### config.mk
export PLATFORM = ihp-sg13g2
export DESIGN_NAME = decoder_stream
export DESIGN_NICKNAME = d
export VERILOG_FILES = /design/src/rtl/decoder_stream.sv
export SDC_FILE = /design/constraint.sdc
export NUM_CORES = 1
export LEC_CHECK = 0
export BUFFER_PORTS_ARGS = -buffer_cell sg13g2_buf_2
export CAP_MARGIN = 20
export CORE_MARGIN = 20
export CORE_UTILIZATION = 51
export CTS_CLUSTER_SIZE = 8
export DETAILED_ROUTE_END_ITERATION = 7
export GPL_TIMING_DRIVEN = 0
export PLACE_DENSITY = 0.78
export SETUP_SLACK_MARGIN = 0.1
export SYNTH_ARGS = -nofsm -noshare
export SYNTH_HDL_FRONTEND = slang
export SYNTH_SLANG_ARGS = --single-unit
### constraint.sdc
create_clock -name clk -period 0.9 [get_ports clk]
set_input_delay 0 -clock clk [delete_from_list [all_inputs] [get_ports clk]]
set_output_delay 0 -clock clk [all_outputs]
set_load 0.005 [all_outputs]
### src/rtl/decoder_stream.sv
// Streaming one-hot decoder: (flag,index) codes in, one-hot words out through a
// 2-entry registered FIFO, with saturating counts of good and error codes.
module decoder_stream #(
    parameter int N_OUT = 8,
    parameter int IDX_W = $clog2(N_OUT),
    parameter int CNT_W = 8
) (
    input  logic             clk,
    input  logic             rst_n,
    input  logic             in_valid,
    output logic             in_ready,
    input  logic [IDX_W:0]   in_code,
    output logic             out_valid,
    input  logic             out_ready,
    output logic [N_OUT-1:0] out_d,
    output logic             out_err,
    input  logic             cnt_clr,
    output logic [CNT_W-1:0] dec_cnt,
    output logic [CNT_W-1:0] err_cnt
);

    typedef enum logic [1:0] {
        EMPTY = 2'd0,
        ONE   = 2'd1,
        FULL  = 2'd2
    } state_t;

    localparam logic [IDX_W:0] IDX_LIMIT = (IDX_W + 1)'(N_OUT);

    state_t             state_q, state_d;
    logic [N_OUT-1:0]   head_d_q, head_d_d;
    logic               head_err_q, head_err_d;
    logic [N_OUT-1:0]   tail_d_q, tail_d_d;
    logic               tail_err_q, tail_err_d;
    logic [CNT_W-1:0]   dec_cnt_q, dec_cnt_d;
    logic [CNT_W-1:0]   err_cnt_q, err_cnt_d;

    logic               push, pop, code_good;
    logic [N_OUT-1:0]   new_d;

    assign in_ready  = (state_q != FULL);
    assign out_valid = (state_q != EMPTY);
    assign out_d     = head_d_q;
    assign out_err   = head_err_q;
    assign dec_cnt   = dec_cnt_q;
    assign err_cnt   = err_cnt_q;

    assign push      = in_valid && in_ready;
    assign pop       = out_valid && out_ready;
    // An index beyond N_OUT is only reachable when N_OUT is not a power of two.
    assign code_good = in_code[IDX_W] && ({1'b0, in_code[IDX_W-1:0]} < IDX_LIMIT);
    assign new_d     = code_good ? ({{(N_OUT-1){1'b0}}, 1'b1} << in_code[IDX_W-1:0]) : '0;

    always_comb begin
        state_d    = state_q;
        head_d_d   = head_d_q;
        head_err_d = head_err_q;
        tail_d_d   = tail_d_q;
        tail_err_d = tail_err_q;
        unique case (state_q)
            EMPTY: begin
                if (push) begin
                    head_d_d   = new_d;
                    head_err_d = !code_good;
                    state_d    = ONE;
                end
            end
            ONE: begin
                if (push && pop) begin
                    head_d_d   = new_d;
                    head_err_d = !code_good;
                end else if (push) begin
                    tail_d_d   = new_d;
                    tail_err_d = !code_good;
                    state_d    = FULL;
                end else if (pop) begin
                    // Clearing the head keeps out_d/out_err at zero while empty.
                    head_d_d   = '0;
                    head_err_d = 1'b0;
                    state_d    = EMPTY;
                end
            end
            FULL: begin
                if (pop) begin
                    head_d_d   = tail_d_q;
                    head_err_d = tail_err_q;
                    tail_d_d   = '0;
                    tail_err_d = 1'b0;
                    state_d    = ONE;
                end
            end
            default: state_d = EMPTY;
        endcase
    end

    always_comb begin
        dec_cnt_d = dec_cnt_q;
        err_cnt_d = err_cnt_q;
        if (cnt_clr) begin
            dec_cnt_d = '0;
            err_cnt_d = '0;
        end else if (push) begin
            if (code_good && dec_cnt_q != '1) dec_cnt_d = dec_cnt_q + 1'b1;
            if (!code_good && err_cnt_q != '1) err_cnt_d = err_cnt_q + 1'b1;
        end
    end

    always_ff @(posedge clk or negedge rst_n) begin
        if (!rst_n) begin
            state_q    <= EMPTY;
            head_d_q   <= '0;
            head_err_q <= 1'b0;
            tail_d_q   <= '0;
            tail_err_q <= 1'b0;
            dec_cnt_q  <= '0;
            err_cnt_q  <= '0;
        end else begin
            state_q    <= state_d;
            head_d_q   <= head_d_d;
            head_err_q <= head_err_d;
            tail_d_q   <= tail_d_d;
            tail_err_q <= tail_err_d;
            dec_cnt_q  <= dec_cnt_d;
            err_cnt_q  <= err_cnt_d;
        end
    end

endmodule

After elaboration in Yosys (flattened, before gate mapping)
Index checks and enable logic that the tools add are counted.
{"block": "op_classes", "reduce_logical": 18, "addsub": 2, "shift": 1, "mux": 29, "eq_ne": 12}
{"cell": "8-bit two-way mux", "n": 13}
{"cell": "8-bit case mux with 3 select lines", "n": 1}
{"cell": "8-bit by 1-bit adder with 8-bit output, second input constant", "n": 2}
{"cell": "8-bit inequality test, second input constant", "n": 2}
{"cell": "8-bit case mux with 2 select lines", "n": 1}
{"cell": "2-bit two-way mux", "n": 5}
{"cell": "2-bit inequality test, second input constant", "n": 5}
{"cell": "2-bit nonzero test", "n": 5}
{"cell": "3-bit inequality test, second input constant", "n": 3}
{"cell": "4-bit AND reduction", "n": 2}
{"cell": "1-bit by 3-bit << shifter with 8-bit output, first input constant", "n": 1}
{"cell": "1-bit two-way mux", "n": 6}
{"cell": "2-bit case mux with 3 select lines", "n": 1}
{"cell": "1-bit logical AND", "n": 5}
{"cell": "5-bit AND reduction", "n": 1}
{"cell": "2-bit AND reduction", "n": 2}
{"cell": "1-bit case mux with 3 select lines", "n": 1}
{"cell": "3-bit nonzero test", "n": 1}
{"cell": "2-bit by 1-bit == test with 1-bit output, second input constant", "n": 1}
{"cell": "2-bit == test, second input constant", "n": 1}
{"cell": "2-bit logical NOT", "n": 1}
{"cell": "1-bit case mux with 2 select lines", "n": 1}
{"cell": "1-bit logical NOT", "n": 1}
{"block": "totals", "ff_bits": 36}

Logic depth before layout (Yosys ltp)
Gate-level depths: netlist of run 1.
{"block": "logic_depth", "word_depth": 6, "depth_mapped": 7, "depth_no_buf": 5}

Least setup slack after synthesis of run 1
No wires, ideal clock.
{"block": "synth_timing", "kind": "reg2reg", "from": "register state_q[1]", "to": "register head_d_q[1] (netlist: out_d[1])", "path_buffers": 2, "path_stages_with_launch": 7, "path_slack_ns": -0.053, "synth_period_minus_slack_ns": 0.953, "arrival_ns": 0.823, "path_cell_list": "dfrbpq_1 buf_16 nor2b_2 buf_8 nand2_2 o21ai_1 a22oi_1"}
{"block": "synth_between", "elab_chain_cells": 5, "elab_cells_between_ends": 16, "cone_classes": "eq/ne: 7; mux: 2; reduce/logical: 7"}
{"element": "from (decl)", "line_no": "30", "source": "state_t state_q, state_d;"}
{"element": "from (signal assigned)", "line_no": "118", "source": "state_q <= state_d;"}
{"element": "2-bit inequality test or 2-bit nonzero test (tied branches)", "line_no": "41, 42"}
{"element": "1-bit logical AND, on equally long branches", "line_no": "48, 49"}
{"element": "1-bit logical AND", "line_no": "69", "source": "if (push && pop) begin"}
{"element": "3-bit inequality test (no source line) or 8-bit two-way mux (tied branches)"}
{"element": "5-bit AND reduction (no source line) or 8-bit case mux with 3 select lines (tied branches)"}
{"element": "to (signal assigned)", "line_no": "111", "source": "head_d_q <= '0;"}
{"element": "to (signal assigned)", "line_no": "119", "source": "head_d_q <= head_d_d;"}
{"element": "to (decl)", "line_no": "31", "source": "logic [N_OUT-1:0] head_d_q, head_d_d;"}
Several ways; a longest one is shown, not always the timed one.
A chain may end at the register's enable or synchronous reset.

Worst setup path after layout of run 1
Ends and elaborated chain as after synthesis.

==> flow_metrics.tcl, run 1 <==
set metrics [dict create \
    status "complete, but fails checks" \
    failed_checks "negative setup slack" \
    yosysSeqAreaShare_pct 50.2 \
    slew_headroom_pct 90.5 \
    yosys.area_share.simple_pct 25.8 \
    clock_latency_ns 0.23 \
    pwr-share-comb_pct 18.0 \
    leakage_nw 154 \
    yosys.area.top_type "dfrbpq_1" \
    dr.pass1.iters 4 \
    min_period_ns 1.12 \
    p_switching_uw 805 \
    path_class "register to register" \
    die_h_um 123 \
    fin_crit_sh_pct 124 \
    r2r-start "state_q[1]" \
    wl_metal3_um 3130 \
    hold_path_class "input port to register" \
    wl_metal2_um 3920 \
    tritoncts "done" \
    endpoint_kind "register" \
    r2r_cells 8 \
    crit-reg2reg-capture "out_d[1]" \
    tns_ns -5.51 \
    cts_buffer_depth 2 \
    initial_core_util_pct 53.6 \
    rows 21 \
    antenna_found_initial 0 \
    synth_compound_gate_area_share_pct 14.4 \
    grt_usage_pct 6.66 \
    slew_violations 0 \
    cts_sinks 36 \
    core_um2 6550 \
    rsz0062_at_grt "yes" \
    layout_commonest_cell "buf_2" \
    max-cap-violations 0 \
    avgViaCountPerCell 5.96 \
    pwr-share-seq_pct 62.1 \
    die_x_um 123 \
    holdPathStages 3 \
    syn_area_um2 3510 \
    dieArea_um2 15100 \
    grt_overflow 0 \
    cp_max_fo 8 \
    root_buffer "buf_4" \
    cts_buffers 9 \
    wl_metal4_um 192 \
    hold_viol 0 \
    cts.reportedPaths.clkPinSlew_ns 0.05 \
    syn_to_final_growth_pct 31.3 \
    p_sw_share_pct 19.9 \
    post-route-util_pct 70.4 \
    dp_hpwl_um 4970 \
    synth_top_area_share_pct 50.2 \
    regArea_um2 1780 \
    r2r_setup_slack_ns -0.22 \
    wl_per_cell_um 24.1 \
    grt_max_degree 9 \
    synthMuxAreaShare_pct 2.07 \
    synth_warnings 1 \
    drive_gt1_share_pct 33.3 \
    synth_comb_area_leader "simple AND/OR/NAND/NOR gates" \
    internal_power_mw 3.24 \
    vias 1787 \
    p_per_area_nw_per_um2 877 \
    multi_input_area_um2 1600 \
    crit_required_ns 1.00 \
    port_buffers 33 \
    crit_start "state_q[1]" \
    ir_worst_vdd_uv 9200 \
    place_congestion 0.515 \
    drv_fanout 0 \
    clkPwrFrac_pct 19.8 \
    ys_ff_latch 36 \
    worstSetupEndpoint "out_d[1]" \
    synthXorXnorAreaFrac_pct 0.413 \
    grt_pass1_wl_um 11600 \
    drc 0 \
    ios 36 \
    synthTopCellsByArea "dfrbpq_1 (50%), o21ai_1 (4.9%), nand2_1 (4.8%), a21oi_1 (3.6%), a22oi_1 (3.1%)" \
    final_cell_mix "buf_2 (35), buf_1 (30), dfrbpq_1 (27)" \
    worst_pin_slew_ns 0.237 \
    hp-start "in_code[2]" \
    ys_types 32 \
    syn_inst 213 \
    synth_fp_nets 222 \
    grt_pass1_vias 1878 \
    start_kind "register" \
    ant_nets 0 \
    antennaDiodeCount 0 \
    fmax_ghz 0.896 \
    drt_iter0_drc 77 \
    tapCellCount 0 \
    wirelength_um 7240 \
    critPathArrivalTime_ns 1.22 \
    final.setup.worst_slack_ns -0.216 \
    finalSetupViolCount 36 \
    fill_cells 306 \
    avgSynthCellArea_um2 16.5 \
    cts-htree-levels 3 \
    fin_nets 304 \
    skew_ns 0.00671 \
]
## registers in the layout, indices dropped and copies added, names as in the netlist
| signal | flops |
|---|---|
| dec_cnt | 8 |
| err_cnt | 8 |
| out_d | 8 |
| out_err | 1 |
| state_q | 2 |
| tail_d_q | 8 |
| tail_err_q | 1 |
## worst min path at each step
stage	end	slack (ns)
after global placement	state_q[1]	0.22
after floorplan	dec_cnt[2]	0.1
after detailed placement	out_d[3]	0.20
after CTS	tail_d_q[6]	0.01
final	tail_d_q[6]	0.01
after global routing	tail_d_q[6]	0.02
## synthesized netlist by cell type, drive strengths merged
master / instances
a21o: 1
a21oi: 15
a221oi: 5
a22oi: 10
and2: 1
and3: 6
and4: 3
buf: 7
dfrbpq: 36
inv: 20
mux2: 4
nand2: 24
nand2b: 7
nand3: 10
nand4: 5
nor2: 13
nor2b: 11
nor3: 10
nor4: 3
o21ai: 19
or2: 2
xnor2: 1
## what timing repair did
item / CTS / global route
hold buffers: 3 / 0
setup buffers: 19 / 2
endpoints found under the hold margin: 2 / 0
gates resized for setup: 23 / 14
pin swaps: 26 / 16
endpoints found under the setup margin: 38 / 38
## final cells by class
cell class	count	share of cell area (%)
Multi-Input combinational cell	150	34.8
Buffer	7	3.34
Clock buffer	12	3.30
Inverter	20	2.63
Timing Repair Buffer	71	16.9
Clock inverter	4	0.472
Sequential cell	36	38.6
## worst max-delay path, cell delays in order, from the launching register on
cell and delay (ns):
dfrbpq_2 0.21, buf_16 0.08, buf_16 0.06, nor2b_2 0.14
buf_8 0.11, buf_16 0.07, nand2_2 0.11, o21ai_1 0.14
a22oi_1 0.09
## kinds of logic (layout without fill, tap and decap cells)
| kind of cell | Yosys count | in the layout |
|---|---|---|
| flops | 36 | 36 |
| mux | 4 | 4 |
| buf+inv | 27 | 114 |
| simple gates | 95 | 95 |
| xor+xnor | 1 | 1 |
| compound gates | 50 | 50 |
## layer usage
metal	GRT usage [%]	vias up	share of wire [%]
Metal4	0	0	2.7
Metal3	10.4	40	43
Metal2	17.1	800	54
Metal1	-	947	-
Metal5	0	-	0
## power groups by stage
stage | clock network (mW) | logic (mW) | registers, mW
2_1_floorplan | 0 | 0.325 | 2.53
3_3_place_gp | 0 | 0.550 | 2.53
3_5_place_dp | 0 | 0.574 | 2.54
4_1_cts | 0.815 | 0.689 | 2.51
5_1_grt | 0.889 | 0.798 | 2.53
6_report | 0.803 | 0.730 | 2.51
## metrics by stage
step | instance area, µm² | hold slack [ns] | power (mW) | instances | setup WS [ns]
after floorplan | 3570 | 0.0970 | 2.86 | 213 | -0.0267
after global placement | 3870 | 0.225 | 3.08 | 246 | -0.130
after detailed placement | 3980 | 0.197 | 3.11 | 260 | -0.575
after CTS | 4490 | 0.0100 | 4.02 | 298 | -0.209
after global routing | 4610 | 0.0207 | 4.21 | 300 | -0.257
final | 4610 | 0.0136 | 4.05 | 300 | -0.216
(Power assumes the default switching activity.)
==> run 2, diff against run 1 <==
--- a/config.mk
+++ b/config.mk
@@ -5,14 +5,15 @@
 export SDC_FILE = /design/constraint.sdc
 export NUM_CORES = 1
 export LEC_CHECK = 0
+export ABC_AREA = 1
 export BUFFER_PORTS_ARGS = -buffer_cell sg13g2_buf_2
 export CAP_MARGIN = 20
 export CORE_MARGIN = 20
-export CORE_UTILIZATION = 51
+export CORE_UTILIZATION = 50
 export CTS_CLUSTER_SIZE = 8
 export DETAILED_ROUTE_END_ITERATION = 7
 export GPL_TIMING_DRIVEN = 0
-export PLACE_DENSITY = 0.78
+export PLACE_DENSITY = 0.77
 export SETUP_SLACK_MARGIN = 0.1
 export SYNTH_ARGS = -nofsm -noshare
 export SYNTH_HDL_FRONTEND = slang
==> run 2 against run 1 <==
The flow still finishes with violations (negative setup slack). Combinational power rose to 2.8 times the previous value. Sequential cell count did not move. Global-route usage rose by 0.95 points. Clock skew fell by 0.00058 ns. Sequential power rose by 6%. Clock power rose by 3.4%. Area after synthesis fell by 4.1%. Synthesized cell count rose by 7.0%. First-iteration DRC count rose by 65%. Wire length rose by 9.3%. Fmax rose by 5.5%. Largest cell class unchanged. Highest routed layer is now Metal5.
==> flow_metrics.tcl, run 2 <==
set metrics [dict create \
    status "complete, but fails checks" \
    failed_checks "negative setup slack" \
    clkPwrFrac_pct 15.1 \
    ys_types 21 \
    r2r_setup_slack_ns -0.16 \
    tritoncts "done" \
    hold_viol 0 \
    leakage_nw 144 \
    highest_layer "Metal5" \
    cp_max_fo 7 \
    fin_nets 345 \
    syn_inst 228 \
    drv_fanout 0 \
    p_switching_mw 1.43 \
    yosysSeqAreaShare_pct 52.3 \
    clock_latency_ns 0.23 \
    power.total_mw 5.52 \
    fmax_ghz 0.945 \
    rows 21 \
    die_h_um 122 \
    finalSetupViolCount 34 \
    yosys.area.top_type "dfrbpq_1" \
    final_cell_mix "buf_1 (47), buf_2 (45), nand2_1 (31)" \
    root_buffer "buf_4" \
    yosysMostFrequentCell "nand2_1" \
    wl_per_cell_um 23.2 \
    antenna_found_initial 0 \
    synth_warnings 1 \
    whs_ns 0.0301 \
    grt_pass1_vias 1947 \
    dieArea_um2 14900 \
    ys_ff_latch 36 \
    wirelength_um 7910 \
    final.setup.worst_slack_ns -0.158 \
    syn_to_final_growth_pct 42.0 \
    cts_buffers 9 \
    synthTopCellsByArea "dfrbpq_1 (52%), nand2_1 (9.7%), nand3_1 (5.7%), o21ai_1 (5.7%), nor3_1 (4.6%)" \
    fin_area_um2 4790 \
    grt_overflow 0 \
    cts-htree-levels 3 \
    start_kind "register" \
    cts_sinks 36 \
    slew_headroom_pct 90.2 \
    avgViaCountPerCell 5.97 \
    drc 0 \
    core_um2 6480 \
    synthFlopType "dfrbpq_1" \
    syn_area_um2 3370 \
    avgSynthCellArea_um2 14.8 \
    drt_iter0_drc 127 \
    min_period_ns 1.06 \
    slew_violations 0 \
    p_per_area_nw_per_um2 1150 \
    antennaDiodeCount 0 \
    wl_metal4_um 391 \
    die_x_um 122 \
    vias 2037 \
    grt_pass1_wl_um 12400 \
    port_buffers 34 \
    wl_metal3_um 3150 \
    endpoint_kind "register" \
    ant_nets 0 \
    tapCellCount 0 \
    fin_crit_sh_pct 118 \
    p_sw_share_pct 25.9 \
    internal_power_mw 4.09 \
    dp_hpwl_um 5130 \
    ios 36 \
    layout_commonest_cell "buf_1" \
    place_area_um2 3890 \
    max-cap-violations 0 \
    hold_path_class "input port to register" \
    initial_core_util_pct 52.0 \
    path_class "register to register" \
    grt_usage_pct 7.61 \
    cts_buffer_depth 2 \
    critPathArrivalTime_ns 1.17 \
    crit_required_ns 1.01 \
    pwr-share-comb_pct 36.7 \
    cts.reportedPaths.clkPinSlew_ns 0.04 \
    rsz0062_at_grt "yes" \
    ir_worst_vdd_uv 9040 \
    wl_metal2_um 4370 \
    drive_gt1_share_pct 33.1 \
    dr.pass1.iters 4 \
    skew_ns 0.00613 \
    synth_fp_nets 237 \
    synth_common_cells "nand2_1 (45), dfrbpq_1 (36), inv_1 (27), nand3_1 (21), o21ai_1 (21)" \
    grt_max_degree 9 \
    pwr-share-seq_pct 48.3 \
    synth_top_area_share_pct 52.3 \
    place_congestion 0.490 \
    worst_pin_slew_ns 0.247 \
]
## run 2: critical path, stage by stage, from the launching register on
cell      delay, ns
dfrbpq_2       0.19
nand3_1        0.13
nor3_2         0.14
nand4_1        0.17
nand2_2        0.11
buf_1          0.09
nand3_1        0.07
nand2_1        0.04
## run 2: layer usage
layer | vias to the layer above | track usage (%)
Metal1 | 1027 | -
Metal2 | 923 | 20.5
Metal3 | 85 | 10.9
Metal4 | 2 | 0.293
Metal5 | - | 0
## run 2: what timing repair did
item,in CTS,in global routing
hold buffers,2,0
setup endpoints to repair,37,37
pin swaps,29,11
hold endpoints to repair,2,0
resized for setup,38,20
setup buffers,39,8
## run 2: path summary, 6_finish.rpt
kind | start | to | cells past startpoint
max | dec_cnt[0] | dec_cnt[5] | 7
min in group asynchronous | rst_n | out_d[6] | 2
max in group asynchronous | rst_n | dec_cnt[7] | 3
min | in_code[0] | tail_d_q[2] | 4
max reg2reg | dec_cnt[0] | dec_cnt[5] | 7
min reg2reg | tail_d_q[7] | tail_d_q[7] | 2
## run 2: through the flow
stage	setup slack, ns	TNS [ns]	instances	utilization (%)
floorplan	-0.200	-2.43	228	-
global placement	-0.359	-5.29	262	58.5
detailed placement	-0.411	-9.61	276	60.0
CTS	-0.136	-2.16	333	71.1
global route	-0.271	-6.39	341	73.9
finish	-0.158	-3.57	341	73.9
## run 2: layout make-up
type | count | area (µm²)
buffer | 7 | 123
clock inverter | 4 | 21.8
clock buffer | 12 | 152
multi-input combinational | 158 | 1530
fill | 277 | 1690
sequential | 36 | 1780
timing repair buffer | 97 | 1010
inverter | 27 | 169
## run 2: kinds of logic after synthesis
family	share of synthesized area, %
simple gates	28.5
compound gates	11.5
flops	52.3
buf+inv	5.92
xor+xnor	1.72
## run 2: power groups by stage
stage          Combinational [mW]  Clock [mW]  Sequential, mW
2_1_floorplan               0.681           0            2.67
3_3_place_gp                0.970           0            2.68
3_5_place_dp                 1.07           0            2.69
4_1_cts                      1.80       0.827            2.65
5_1_grt                      2.16       0.907            2.68
6_report                     2.02       0.830            2.66
==> run 3, diff against run 2 <==
--- a/config.mk
+++ b/config.mk
@@ -5,15 +5,15 @@
 export SDC_FILE = /design/constraint.sdc
 export NUM_CORES = 1
 export LEC_CHECK = 0
-export ABC_AREA = 1
+export ABC_AREA = 0
 export BUFFER_PORTS_ARGS = -buffer_cell sg13g2_buf_2
 export CAP_MARGIN = 20
 export CORE_MARGIN = 20
-export CORE_UTILIZATION = 50
+export CORE_UTILIZATION = 51
 export CTS_CLUSTER_SIZE = 8
 export DETAILED_ROUTE_END_ITERATION = 7
 export GPL_TIMING_DRIVEN = 0
-export PLACE_DENSITY = 0.77
+export PLACE_DENSITY = 0.78
 export SETUP_SLACK_MARGIN = 0.1
 export SYNTH_ARGS = -nofsm -noshare
 export SYNTH_HDL_FRONTEND = slang
==> constraint.sdc (replaced) <==
create_clock -name clk -period 0.9 [get_ports clk]
set_input_delay 0 -clock clk [delete_from_list [all_inputs] [get_ports clk]]
set_output_delay 0 -clock clk [all_outputs]
set_load 0.01 [all_outputs]
==> run 3 against run 2 <==
The flow still finishes with violations (negative setup slack). Non-clock buffer count decreased by 29. Final area decreased by 4.5%. Via count decreased by 13%. Clock power decreased by 3.6%. Wire length decreased by 9.1%. Critical endpoint is now out_d[4]. Largest power group unchanged. Highest routed layer is now Metal4.
==> flow_metrics.tcl, run 3 (synthesis gave the netlist of run 1 again) <==
set metrics [dict create \
    status "complete, but fails checks" \
    failed_checks "negative setup slack" \
    wl_metal3_um 3110 \
    tns_ns -5.06 \
    fin_crit_sh_pct 122 \
    max-cap-violations 0 \
    skew_ns 0.00531 \
    port_buffers 33 \
    grtUsagemetal4_pct 0 \
    cts-htree-levels 3 \
    metal3_usage_pct 9.97 \
    layout_commonest_cell "buf_2" \
    fmax_ghz 0.910 \
    drive_gt1_share_pct 32.3 \
    tritoncts "done" \
    grt_pass1_vias 1825 \
    p_per_area_nw_per_um2 892 \
    tapCellCount 0 \
    ant_nets 0 \
    ios 36 \
    drt_iter0_drc 72 \
    hold_path_class "input port to register" \
    wirelength_um 7200 \
    root_buffer "buf_4" \
    avgViaCountPerCell 5.97 \
    syn_to_final_growth_pct 30.0 \
    ir_worst_vdd_uv 7050 \
    clock_latency_ns 0.22 \
    grt_usage_pct 6.61 \
    cts_sinks 36 \
    vias 1774 \
    path_buf_inv 4 \
    dieArea_um2 15100 \
    use_metal2_pct 17.4 \
    critPathArrivalTime_ns 1.20 \
    rows 21 \
    fill_cells 309 \
    core_um2 6550 \
    cts_buffers 9 \
    cp_cell_sequence "buf_16, buf_16, nor2b_2, buf_8, buf_16, nand2_2, o21ai_1, a22oi_1" \
    antenna_found_initial 0 \
    wl_metal2_um 3930 \
    antennaDiodeCount 0 \
    path_class "register to register" \
    max_stage_delay_ns 0.21 \
    final.setup.worst_slack_ns -0.198 \
    crit_slowest_cell "dfrbpq_2" \
    die_h_um 123 \
    regArea_um2 1780 \
    min_period_ns 1.10 \
    die_x_um 123 \
    start_kind "register" \
    wl_per_cell_um 24.2 \
    cp_max_fo 8 \
    cts.reportedPaths.clkPinSlew_ns 0.04 \
    initial_core_util_pct 53.6 \
    dr.pass1.iters 4 \
    leakage_nw 157 \
    wl_metal4_um 160 \
    slew_headroom_pct 89.9 \
    drc 0 \
    place_congestion 0.520 \
    endpoint_kind "register" \
    slew_violations 0 \
    fin_nets 301 \
    grt_pass1_wl_um 11500 \
    crit_required_ns 1.00 \
    rsz0062_at_grt "yes" \
    power.total_mw 4.08 \
    fin_cells 297 \
    cp_common_cell "buf_16" \
    worst_pin_slew_ns 0.252 \
    drv_fanout 0 \
    dp_cells 259 \
    critPathTopFamily "buffers and inverters" \
    hold_viol 0 \
    multi_input_area_um2 1580 \
    grt_overflow 0 \
    final_cell_mix "buf_2 (34), buf_1 (28), dfrbpq_1 (26)" \
    finalSetupViolCount 35 \
    dp_hpwl_um 5060 \
    cts_buffer_depth 2 \
    grt_max_degree 9 \
    grt.busiest_layer "Metal2" \
    r2r_setup_slack_ns -0.20 \
]
[run 3: final timing paths]
path | startpoint | endpoint | cells past startpoint
worst max-delay path | state_q[1] | out_d[4] | 8
worst min-delay path | in_code[2] | out_d[3] | 4
worst max register to register | state_q[1] | out_d[4] | 8
worst min register to register | tail_d_q[2] | tail_d_q[2] | 2
max in group asynchronous | rst_n | err_cnt[3] | 3
min in group asynchronous | rst_n | out_d[7] | 2
[run 3: layout make-up]
| class | instances | area share (%) |
|---|---|---|
| plain buffers | 7 | 3.37 |
| repair buffers | 68 | 16.7 |
| flip-flops and latches | 36 | 39.0 |
| inverters | 20 | 2.54 |
| multi-input cells | 150 | 34.6 |
| clock buffers | 12 | 3.33 |
| clock inverters | 4 | 0.476 |
[run 3: where the power goes]
| group | internal (mW) | switching [mW] |
|---|---|---|
| combinational | 0.394 | 0.365 |
| clock | 0.417 | 0.383 |
| sequential | 2.43 | 0.0860 |
[run 3: stage by stage]
stage / hold slack (ns) / instance area, µm² / utilization [%] / worst slack (ns)
6_report: 0.0333 / 4570 / 69.7 / -0.198
4_1_cts: 0.0298 / 4410 / 67.4 / -0.181
5_1_grt: 0.0435 / 4570 / 69.7 / -0.251
3_3_place_gp: 0.225 / 3880 / 59.1 / -0.123
3_5_place_dp: 0.184 / 3970 / 60.6 / -0.554
2_1_floorplan: 0.0970 / 3580 / - / -0.0267
[run 3: worst register-to-register path, stage by stage, from the launching register on]
cell	delay, ns
dfrbpq_2	0.21
buf_16	0.08
buf_16	0.06
nor2b_2	0.12
buf_8	0.10
buf_16	0.07
nand2_2	0.10
o21ai_1	0.16
a22oi_1	0.09
[run 3: what timing repair did]
item	CTS	global route
pin swaps	17	13
hold buffers	4	0
setup buffers	10	8
endpoints found under the hold margin	3	0
gates resized for setup	19	13
endpoints found under the setup margin	38	38
[run 3: layer usage]
metal | vias to the layer above | share of wire [%]
Metal1 | 937 | -
Metal2 | 799 | 55
Metal3 | 38 | 43
Metal4 | 0 | 2.2
Metal5 | - | 0
